==> config.mk <==
export PLATFORM = asap7
export DESIGN_NAME = pipelined_rformat_cpu_flat
export DESIGN_NICKNAME = d
export VERILOG_FILES = /design/src/rtl/pipelined_rformat_cpu_pkg.sv /design/src/rtl/pipelined_rformat_cpu_if.sv /design/src/rtl/pipelined_rformat_cpu_rf_bank.sv /design/src/rtl/pipelined_rformat_cpu.sv /design/src/flat_wrapper.sv
export SDC_FILE = /design/constraint.sdc
export NUM_CORES = 2
export LEC_CHECK = 0
export BUFFER_PORTS_ARGS = -buffer_cell BUFx2_ASAP7_75t_R
export CORE_UTILIZATION = 64
export CORNER = TC
export DETAILED_ROUTE_END_ITERATION = 10
export GPL_ROUTABILITY_DRIVEN = 0
export PLACE_DENSITY = 0.84
export SLEW_MARGIN = 15
export SYNTH_ARGS = -nofsm -noshare
export SYNTH_HDL_FRONTEND = slang
export SYNTH_HIERARCHICAL = 1
export SYNTH_MINIMUM_KEEP_SIZE = 0
export SYNTH_SLANG_ARGS = --single-unit
==> constraint.sdc <==
# times in ps, capacitances in fF
create_clock -name clk -period 711 [get_ports clk]
set_input_delay 35.55 -clock clk [delete_from_list [all_inputs] [get_ports clk]]
set_output_delay 35.55 -clock clk [all_outputs]
set_load 0.5 [all_outputs]
==> src/rtl/pipelined_rformat_cpu_pkg.sv <==
// rfcpu_pkg: shared definitions for the pipelined R-format CPU.
//   OP_RTYPE / FUNCT_* : instruction encodings
//   alu_op_t           : decoded ALU operation (ALU_NONE = no register write)
//   fx_reg_t, xw_ctl_t : F/X and X/W pipeline-register layouts
//   decode_funct()     : funct field -> ALU operation
package rfcpu_pkg;

    localparam logic [5:0] OP_RTYPE   = 6'h00;

    localparam logic [5:0] FUNCT_SLL  = 6'h00;
    localparam logic [5:0] FUNCT_SRL  = 6'h02;
    localparam logic [5:0] FUNCT_SRA  = 6'h03;
    localparam logic [5:0] FUNCT_ADD  = 6'h20;
    localparam logic [5:0] FUNCT_SUB  = 6'h22;
    localparam logic [5:0] FUNCT_AND  = 6'h24;
    localparam logic [5:0] FUNCT_OR   = 6'h25;
    localparam logic [5:0] FUNCT_XOR  = 6'h26;
    localparam logic [5:0] FUNCT_NOR  = 6'h27;
    localparam logic [5:0] FUNCT_SLT  = 6'h2A;

    typedef enum logic [3:0] {
        ALU_NONE, ALU_ADD, ALU_SUB, ALU_AND, ALU_OR, ALU_XOR,
        ALU_NOR, ALU_SLT, ALU_SLL, ALU_SRL, ALU_SRA
    } alu_op_t;

    // F/X register: the fetched instruction word and whether the slot is live.
    typedef struct packed {
        logic        valid;
        logic [31:0] instr;
    } fx_reg_t;

    // X/W register control half; the result word is kept beside it because
    // its width follows the XLEN parameter of the instantiating module.
    typedef struct packed {
        logic       valid;
        logic       we;
        logic [4:0] rd;
    } xw_ctl_t;

    function automatic alu_op_t decode_funct(input logic [5:0] funct);
        case (funct)
            FUNCT_ADD: return ALU_ADD;
            FUNCT_SUB: return ALU_SUB;
            FUNCT_AND: return ALU_AND;
            FUNCT_OR:  return ALU_OR;
            FUNCT_XOR: return ALU_XOR;
            FUNCT_NOR: return ALU_NOR;
            FUNCT_SLT: return ALU_SLT;
            FUNCT_SLL: return ALU_SLL;
            FUNCT_SRL: return ALU_SRL;
            FUNCT_SRA: return ALU_SRA;
            default:   return ALU_NONE;
        endcase
    endfunction

endpackage

==> src/rtl/pipelined_rformat_cpu_if.sv <==
// CPU bus: instruction fetch, hold/preload control and retirement report.
//   master (CPU side): drives pc_out, wb_valid, wb_addr, wb_data, retire_cnt;
//                      receives instr_in, hold, init_we, init_addr, init_data.
//   slave (environment side): the mirror image.
interface pipelined_rformat_cpu_if #(
    parameter int XLEN  = 32,
    parameter int PC_W  = 32,
    parameter int CNT_W = 16
);
    logic [PC_W-1:0]  pc_out;
    logic [31:0]      instr_in;
    logic             hold;
    logic             init_we;
    logic [4:0]       init_addr;
    logic [XLEN-1:0]  init_data;
    logic             wb_valid;
    logic [4:0]       wb_addr;
    logic [XLEN-1:0]  wb_data;
    logic [CNT_W-1:0] retire_cnt;

    modport master (
        output pc_out, wb_valid, wb_addr, wb_data, retire_cnt,
        input  instr_in, hold, init_we, init_addr, init_data
    );

    modport slave (
        input  pc_out, wb_valid, wb_addr, wb_data, retire_cnt,
        output instr_in, hold, init_we, init_addr, init_data
    );
endinterface

==> src/rtl/pipelined_rformat_cpu_rf_bank.sv <==
// rf_bank: NREG x XLEN register file, two async read ports, one sync write.
//   clk, rst_n            : clock, synchronous active-low reset (clears all)
//   ra1/ra2 -> rd1/rd2    : read ports; r0 and indices >= NREG read 0
//   we, wa, wd            : pipeline write port, used while hold=0
//   hold, init_*          : preload port, used instead while hold=1
module rf_bank #(
    parameter int XLEN = 32,
    parameter int NREG = 32
) (
    input  logic            clk,
    input  logic            rst_n,
    input  logic [4:0]      ra1,
    input  logic [4:0]      ra2,
    output logic [XLEN-1:0] rd1,
    output logic [XLEN-1:0] rd2,
    input  logic            we,
    input  logic [4:0]      wa,
    input  logic [XLEN-1:0] wd,
    input  logic            hold,
    input  logic            init_we,
    input  logic [4:0]      init_addr,
    input  logic [XLEN-1:0] init_data
);
    localparam int AW = (NREG > 1) ? $clog2(NREG) : 1;

    logic [XLEN-1:0] regs [NREG];
    logic            w_en;
    logic [4:0]      w_addr;
    logic [XLEN-1:0] w_data;

    // r0 and indices beyond the implemented file are not backed by storage.
    function automatic logic backed(input logic [4:0] a);
        return (a != 5'd0) && (int'(a) < NREG);
    endfunction

    assign rd1 = backed(ra1) ? regs[ra1[AW-1:0]] : '0;
    assign rd2 = backed(ra2) ? regs[ra2[AW-1:0]] : '0;

    // The pipeline never writes while held, so hold alone selects the source.
    // NOTE: every always_comb output gets a value on every path, else a latch is inferred.
    always_comb begin
        w_en   = we;
        w_addr = wa;
        w_data = wd;
        if (hold) begin
            w_en   = init_we;
            w_addr = init_addr;
            w_data = init_data;
        end
    end

    // NOTE: this storage is reset on purpose because architectural state must read 0 after reset; plain RAMs normally are not reset.
    // NOTE: sequential state uses non-blocking assignments only.
    always_ff @(posedge clk) begin
        if (!rst_n) begin
            for (int i = 0; i < NREG; i++) regs[i] <= '0;
        end else if (w_en && backed(w_addr)) begin
            regs[w_addr[AW-1:0]] <= w_data;
        end
    end
endmodule

==> src/rtl/pipelined_rformat_cpu.sv <==
// pipelined_rformat_cpu: 3-stage (fetch / execute / writeback) R-format CPU.
//   clk, rst_n : clock, synchronous active-low reset
//   bus        : fetch address/instruction, hold and preload control,
//                retirement report (wb_valid/wb_addr/wb_data) and retire_cnt
module pipelined_rformat_cpu
    import rfcpu_pkg::*;
#(
    parameter int XLEN    = 32,
    parameter int NREG    = 32,
    parameter int PC_W    = 32,
    parameter int PC_STEP = 4,
    parameter int CNT_W   = 16
) (
    input  logic clk,
    input  logic rst_n,
    pipelined_rformat_cpu_if.master bus
);
    logic [PC_W-1:0]  pc_q;
    fx_reg_t          fx_q;
    xw_ctl_t          xw_q;
    logic [XLEN-1:0]  xw_data_q;
    logic [CNT_W-1:0] cnt_q;

    // X-stage decode
    logic [4:0] rs, rt, rd, shamt;
    logic [5:0] funct;
    logic       is_rtype;
    alu_op_t    op;
    logic       x_we;
    logic [4:0] x_rd;

    assign rs       = fx_q.instr[25:21];
    assign rt       = fx_q.instr[20:16];
    assign rd       = fx_q.instr[15:11];
    assign shamt    = fx_q.instr[10:6];
    assign funct    = fx_q.instr[5:0];
    assign is_rtype = (fx_q.instr[31:26] == OP_RTYPE);
    assign op       = is_rtype ? decode_funct(funct) : ALU_NONE;
    // we marks a write that actually lands in the RF; forwarding relies on it.
    assign x_we     = (op != ALU_NONE) && (rd != 5'd0) && (int'(rd) < NREG);
    // Non-R-type bubbles report rd=0.
    assign x_rd     = is_rtype ? rd : 5'd0;

    // Register read with W->X forwarding of the instruction retiring this cycle
    logic [XLEN-1:0] rf_a, rf_b, op_a, op_b, x_result;
    logic            fwd_a, fwd_b;

    rf_bank #(.XLEN(XLEN), .NREG(NREG)) u_rf (
        .clk       (clk),
        .rst_n     (rst_n),
        .ra1       (rs),
        .ra2       (rt),
        .rd1       (rf_a),
        .rd2       (rf_b),
        .we        (xw_q.valid & xw_q.we),
        .wa        (xw_q.rd),
        .wd        (xw_data_q),
        .hold      (bus.hold),
        .init_we   (bus.init_we),
        .init_addr (bus.init_addr),
        .init_data (bus.init_data)
    );

    assign fwd_a = xw_q.valid && xw_q.we && (xw_q.rd == rs);
    assign fwd_b = xw_q.valid && xw_q.we && (xw_q.rd == rt);
    assign op_a  = fwd_a ? xw_data_q : rf_a;
    assign op_b  = fwd_b ? xw_data_q : rf_b;

    // Shifts of XLEN or more fall out of the operators: 0 for <<, >>, sign fill for >>>.
    always_comb begin
        x_result = '0;
        case (op)
            ALU_ADD: x_result = op_a + op_b;
            ALU_SUB: x_result = op_a - op_b;
            ALU_AND: x_result = op_a & op_b;
            ALU_OR:  x_result = op_a | op_b;
            ALU_XOR: x_result = op_a ^ op_b;
            ALU_NOR: x_result = ~(op_a | op_b);
            ALU_SLT: x_result = {{(XLEN-1){1'b0}}, ($signed(op_a) < $signed(op_b))};
            ALU_SLL: x_result = op_b << shamt;
            ALU_SRL: x_result = op_b >> shamt;
            ALU_SRA: x_result = $signed(op_b) >>> shamt;
            default: x_result = '0;
        endcase
    end

    // Pipeline registers: reset wins, then hold freezes everything.
    always_ff @(posedge clk) begin
        if (!rst_n) begin
            pc_q      <= '0;
            fx_q      <= '0;
            xw_q      <= '0;
            xw_data_q <= '0;
            cnt_q     <= '0;
        end else if (!bus.hold) begin
            pc_q      <= pc_q + PC_W'(PC_STEP);
            fx_q      <= '{valid: 1'b1, instr: bus.instr_in};
            xw_q      <= '{valid: fx_q.valid, we: fx_q.valid & x_we, rd: x_rd};
            xw_data_q <= x_result;
            if (xw_q.valid) cnt_q <= cnt_q + CNT_W'(1);
        end
    end

    assign bus.pc_out     = pc_q;
    assign bus.wb_valid   = xw_q.valid & ~bus.hold;
    assign bus.wb_addr    = xw_q.rd;
    assign bus.wb_data    = xw_data_q;
    assign bus.retire_cnt = cnt_q;
endmodule

==> src/flat_wrapper.sv <==
// flat-port wrapper written by rule: the top's interface ports become plain ports
module pipelined_rformat_cpu_flat import rfcpu_pkg::*;
#(
    parameter int XLEN    = 32,
    parameter int NREG    = 32,
    parameter int PC_W    = 32,
    parameter int PC_STEP = 4,
    parameter int CNT_W   = 16
)
  (clk, rst_n, bus_pc_out, bus_wb_valid, bus_wb_addr, bus_wb_data, bus_retire_cnt, bus_instr_in, bus_hold, bus_init_we, bus_init_addr, bus_init_data);
  pipelined_rformat_cpu_if #(.XLEN(XLEN), .PC_W(PC_W), .CNT_W(CNT_W)) bus_i ();
  input  logic clk;
  input  logic rst_n;
  output wire logic [$bits(bus_i.pc_out)-1:0] bus_pc_out;
  output wire logic [$bits(bus_i.wb_valid)-1:0] bus_wb_valid;
  output wire logic [$bits(bus_i.wb_addr)-1:0] bus_wb_addr;
  output wire logic [$bits(bus_i.wb_data)-1:0] bus_wb_data;
  output wire logic [$bits(bus_i.retire_cnt)-1:0] bus_retire_cnt;
  input wire logic [$bits(bus_i.instr_in)-1:0] bus_instr_in;
  input wire logic [$bits(bus_i.hold)-1:0] bus_hold;
  input wire logic [$bits(bus_i.init_we)-1:0] bus_init_we;
  input wire logic [$bits(bus_i.init_addr)-1:0] bus_init_addr;
  input wire logic [$bits(bus_i.init_data)-1:0] bus_init_data;
  assign bus_pc_out = bus_i.pc_out;
  assign bus_wb_valid = bus_i.wb_valid;
  assign bus_wb_addr = bus_i.wb_addr;
  assign bus_wb_data = bus_i.wb_data;
  assign bus_retire_cnt = bus_i.retire_cnt;
  assign bus_i.instr_in = bus_instr_in;
  assign bus_i.hold = bus_hold;
  assign bus_i.init_we = bus_init_we;
  assign bus_i.init_addr = bus_init_addr;
  assign bus_i.init_data = bus_init_data;
  pipelined_rformat_cpu #(.XLEN(XLEN), .NREG(NREG), .PC_W(PC_W), .PC_STEP(PC_STEP), .CNT_W(CNT_W)) u_core (.clk(clk), .rst_n(rst_n), .bus(bus_i));
endmodule
Word-level counts from Yosys, hierarchy flattened
Memory sizes are Yosys's and may differ from the RTL's. A register that Yosys moved wholly into a read port is not among the register bits.
Cells that the tools add are included.
- register bits after elaboration: 120
- bits in writable memories: 1024
- input bits: 73
- output and inout bits: 86
- logic and storage cells: 82
- memories: 1
- memory list (name ; words ; bits a word ; read ports ; clocked after Yosys merged registers in ; wr ports ; line ; RTL):
    u_core.u_rf.regs ; 32 ; 32 ; 2 ; 2 ; 32 ; pipelined_rformat_cpu_rf_bank.sv:26 ; logic [XLEN-1:0] regs [NREG];
- add/sub/neg operators: 4
- order comparisons: 1
- equal/unequal tests: 21
- shift operators: 3
- multiplexer cells: 22
- bitwise gates (word level): 8
- reduce and logical (&&, ||, !) cells: 14
- operators with widths (cell ; number):
    one-hot mux 32 bit (10 select lines) ; 1
    2-to-1 mux 32 bit ; 6
    == test 6 bit, second input constant ; 7
    one-hot mux 4 bit (10 select lines) ; 1
    2-to-1 mux 5 bit ; 7
    adder 32 x 3 -> 32 bit, second input constant ; 1
    adder 32 bit ; 1
    bitwise AND 32 bit ; 1
    < comparator 32 bit ; 1
    inverter 32 bit ; 1
    OR 32 bit ; 1
    OR reduction 32 bit ; 1
    << shifter 32 x 5 -> 32 bit ; 1
    right shift 32 x 5 -> 32 bit ; 1
    >>> shifter 32 x 5 -> 32 bit ; 1
    subtractor 32 bit ; 1
    bitwise XOR 32 bit ; 1
    nonzero test 5 bit ; 4
    adder 16 x 1 -> 16 bit, second input constant ; 1
    == test 4 x 3 -> 1 bit, second input constant ; 4
    == test 4 bit, second input constant ; 3
    == test 6 x 2 -> 1 bit, second input constant ; 2
    zero test 6 bit ; 2
    == test 5 bit ; 2
    9 further kinds ; 21

Logic depth before layout (Yosys ltp)
- word-level depth: 8
- depth in mapped cells: 21
- depth with buffers taken out: 17

By module
The synthesis kept the hierarchy.
- by module, submodules not included (module ; times used ; cells each ; area an instance (µm²) ; seq. area each (µm²)):
    rf_bank ; 1 ; 7766 ; 866.548 ; 289.267
    pipelined_rformat_cpu ; 1 ; 2393 ; 261.828 ; 34.409

Least setup slack after synthesis
Ideal clock, no wire load.
- path type: register to register
- start point: register u_core/fx_q[16] in the netlist's numbering
- end point: register u_core.xw_data_q[14] (netlist: u_core/bus.wb_data[14])
- setup time: 6.8 ps
- data arrival time: 644.1 ps
- data required time: 704.2 ps
- slack: 60.1 ps
- stages on the path, launching flop included: 21
- buffers on the path: 4
- period minus slack after synthesis: 650.9 ps
- cells stage by stage: DFFHQNx1 -> INVx1 -> BUFx6f -> BUFx3 -> BUFx3 -> NAND2x1 -> OA211x2 -> OR3x1 -> AO32x1 -> OA21x2 -> INVx1 -> OA21x2 -> XNOR2x2 -> BUFx2 -> OR4x1 -> AO31x2 -> AO21x1 -> NAND2x1 -> XNOR2x2 -> AO221x1 -> OA211x2
- elaborated cells between the ends (all ways): 15
- classes of those cells: add/sub: 2; eq/ne: 1; shift: 3; mux: 3; bitwise: 4; reduce/logical: 2
- RTL lines (item ; line ; RTL):
    start: declaration ; pipelined_rformat_cpu.sv:19 ; fx_reg_t fx_q;
    start signal: assignment ; pipelined_rformat_cpu.sv:97 ; fx_q <= '{valid: 1'b1, instr: bus.instr_in};
    nonzero test 5 bit (*) ; pipelined_rformat_cpu_rf_bank.sv:33 ; return (a != 5'd0) && (int'(a) < NREG);
    2-to-1 mux 32 bit (*) ; pipelined_rformat_cpu_rf_bank.sv:37 ; assign rd2 = backed(ra2) ? regs[ra2[AW-1:0]] : '0;
    named net u_core.rf_b[8] ; pipelined_rformat_cpu.sv:45 ; logic [XLEN-1:0] rf_a, rf_b, op_a, op_b, x_result;
    2-to-1 mux 32 bit (*) ; pipelined_rformat_cpu.sv:67 ; assign op_b = fwd_b ? xw_data_q : rf_b;
    subtractor 32 bit, or another cell as far along ; pipelined_rformat_cpu.sv:74 ; ALU_SUB: x_result = op_a - op_b;
    one-hot mux 32 bit (10 select lines) (*) ; pipelined_rformat_cpu.sv:72 ; case (op)
    end signal: assignment ; pipelined_rformat_cpu.sv:99 ; xw_data_q <= x_result;
    end: declaration ; pipelined_rformat_cpu.sv:21 ; logic [XLEN-1:0] xw_data_q;
Mark *: on every way through the listed nets, which the timed path passes. The rest lies on a longest branch.
A chain may end at the register's enable or synchronous reset.

Final worst setup path
- start point: register u_core/fx_q[17] in the netlist's numbering
- end point: register u_core.xw_data_q[15] (netlist: u_core/bus.wb_data[15])
The elaborated chain is that of the path after synthesis.

==> metrics.txt <==
status=finished with violations; failing checks=negative setup slack; GR Util All Layers=0.226; 1st-pass router iterations=5; Root Driver=BUFx8; dominant cells by area after synthesis=DFFHQNx1 (29%), AO21x1 (12%), AND3x1 (9.8%); Starting Density=0.643; Hold Crit Start=bus_instr_in[0]; setup TNS=-588 ps; CP Cell Sequence=INVx4, BUFx6f, BUFx12f, OA211x2, OR3x1, AND3x1, OA21x2, OR3x1, INVx1, OA21x2, XNOR2x2, OR4x1, NOR2x1, AO221x2, AO21x2, XNOR2x2, AO221x1, OA211x2; most common cell in the netlist=AO21x1; Final Cycle Share=1.06; Syn-to-layout area delta=3.54%; worst setup margin=-41.6 ps; Max-Cap Viols=0; Post-synth top cells=AO21x1 (1546), AND3x1 (1260), INVx1 (1207), DFFHQNx1 (1110), OA211x2 (810); pin count of the biggest net entering global routing=156; vias in the first global route=86167; CP max-delay cell=OA211x2; CP Max Fanout=70; Post-Syn Area=1130 µm²; Worst R2R Start=u_core/fx_q[17]; PwrDens=4150 nW/µm²; clock skew=19.3 ps; first-pass GRT wire length=53700 µm; flops & latches, synth=1110; CTS Buffer Depth=3; Distinct cells, synth=52; Die Y=44.0 µm; Vias=102755; number of port buffers=156; chip width=44.0 µm; Leakage=1170 nW; CTS sink count=1110; share of post-route cells with drive strength above 1=0.288; wire per inst=3.76 µm; H-tree levels=2; Worst setup EP type=flop; final wirelength=39200 µm; top_reg_cell synth=DFFHQNx1; Clk pin slew, worst setup/hold paths=22 ps; # rows=155; TritonCTS clock tree=done; Max Slew Vio Count=0; Crit Path Class=reg -> reg; Ant. Diodes=0; Final ANT Viol Nets=0; post-synth top area cell=DFFHQNx1; worst vdd ir=2.96 mV; core area=1760 µm²; WL M4=8980 µm; worst hold slack=10.5 ps; Worst Tran Pin Value=235 ps; max frequency=1.33 GHz; Max stage delay on crit path=88 ps; Routed M2 length=9490 µm; drt first-iter violations=4080; vias per cell=9.86; Critical Path RT=820 ps; DRC viols=0; I/O pin total=159; CTS buffer count=60; worst skew pair latency=126 ps; sequential share of the synthesized area=0.287; final hold vios=0; Die Area=1940 µm²; Synth Area per Inst=0.111 µm²; Async S/R FF share, synth=0; Critical Path Start=u_core/fx_q[17]; Synth Warn #=34; Yosys top cell area share=0.287; WL M3=17300 µm; uppermost layer routed=M7; nets=10057; arrival time worst endpoint=861 ps; CP Launch Type=flop; setup violators final=27; min Tclk post-route=753 ps; gr ovfl total=0; post-detail-place hpwl=25600 µm; slew margin rel.=0.267; hold crit path type=in -> reg; synthesized instance count=10159
==> power breakdown <==
part	leakage [nW]	total [mW]	internal, mW	switching [mW]
combinational	882	1.49	0.643	0.851
clock	41.6	1.47	0.745	0.730
sequential	243	1.88	1.86	0.0166
==> worst paths after layout <==
kind	to	slack (ps)	cells after the start
max reg2reg	u_core/bus.wb_data[15]	-42	18
min	u_core/funct[0]	10	6
max	u_core/bus.wb_data[15]	-42	18
min reg2reg	u_core/bus.wb_data[11]	64	1
==> state kept, by name, indices dropped and copies added (netlist names) <==
signal	count
u_core/bus.pc_out	30
u_core/bus.retire_cnt	16
u_core/bus.wb_addr	5
u_core/bus.wb_data	32
u_core/funct	6
u_core/fx_q	27
u_core/u_rf/regs	992
u_core/xw_q	2
==> kinds of logic after synthesis <==
| family | count (synthesis) | share of synthesized area |
|---|---|---|
| XOR/XNOR | 94 | 0.0134 |
| buffers and inverters | 2185 | 0.114 |
| adder cells (fa/ha/maj) | 48 | 0.00558 |
| other | 1 | 0.0000388 |
| flip-flops | 1110 | 0.287 |
| AND/OR/NAND/NOR | 3461 | 0.274 |
| AO/OA/AOI/OAI | 3260 | 0.306 |
==> through the flow <==
stage	util	area, µm²	instances	setup slack, ps	total power [mW]
detailed placement	0.636	1120	10092	-1.39	3.32
finish	0.665	1170	10421	-41.6	4.85
global route	0.665	1170	10421	-2.93	4.89
global placement	0.636	1120	10092	-3.88	3.31
floorplan	-	1130	10160	60.1	3.07
CTS	0.658	1150	10331	0.420	4.73
==> routing by layer <==
metal | track usage | vias up
M2 | 0.450 | 52461
M6 | 0.000474 | 12
M3 | 0.430 | 13100
M5 | 0.105 | 196
M4 | 0.131 | 2078
M7 | 0.00455 | -
M1 | - | 34908
==> critical path, delay by kind of cell, from the launching register on <==
kind / cells / cell delay (ps)
AO/OA/AOI/OAI: 7 / 299
flip-flops: 1 / 68
buffers and inverters: 4 / 86
XOR/XNOR: 2 / 87
AND/OR/NAND/NOR: 5 / 130
==> cell usage in the layout, fill, tap and decap left out, types with 48 or more instances in the layout <==
cell type	instances
OA211x2	810
OAI21x1	81
AOI22x1	69
BUFx3	309
AND2x2	483
INVx1	1186
OR4x1	64
XNOR2x2	89
AO221x1	157
DFFHQNx1	1107
BUFx6f	102
OR3x1	456
AO21x2	99
BUFx2	282
OA21x2	267
NAND2x1	756
MAJx2	48
AOI21x1	59
AO21x1	1537
OR2x2	127
AND3x1	1259
BUFx16f	59
NOR2x1	160
==> cell type report <==
class                      instances  area (µm²)
sequential                      1110         324
multi-input combinational       6867         678
clock buffer                      84        23.9
inverter                        1209        53.5
tie                                2      0.0875
timing repair buffer             733        73.3
tap                              388        11.3
clock inverter                    27        4.59
fill                            8693         588
timing repair inverter             1      0.0583
==> repair_timing <==
action | in CTS | in global routing
setup buffers | 6 | 68
resized for setup | 8 | 61
pin swaps | 0 | 40
endpoints found under the setup margin | 11 | 24
hold buffers | 122 | 0
endpoints found under the hold margin | 80 | 0
gates cloned | 0 | 15
Note: power is estimated with default switching activity, not from simulation.
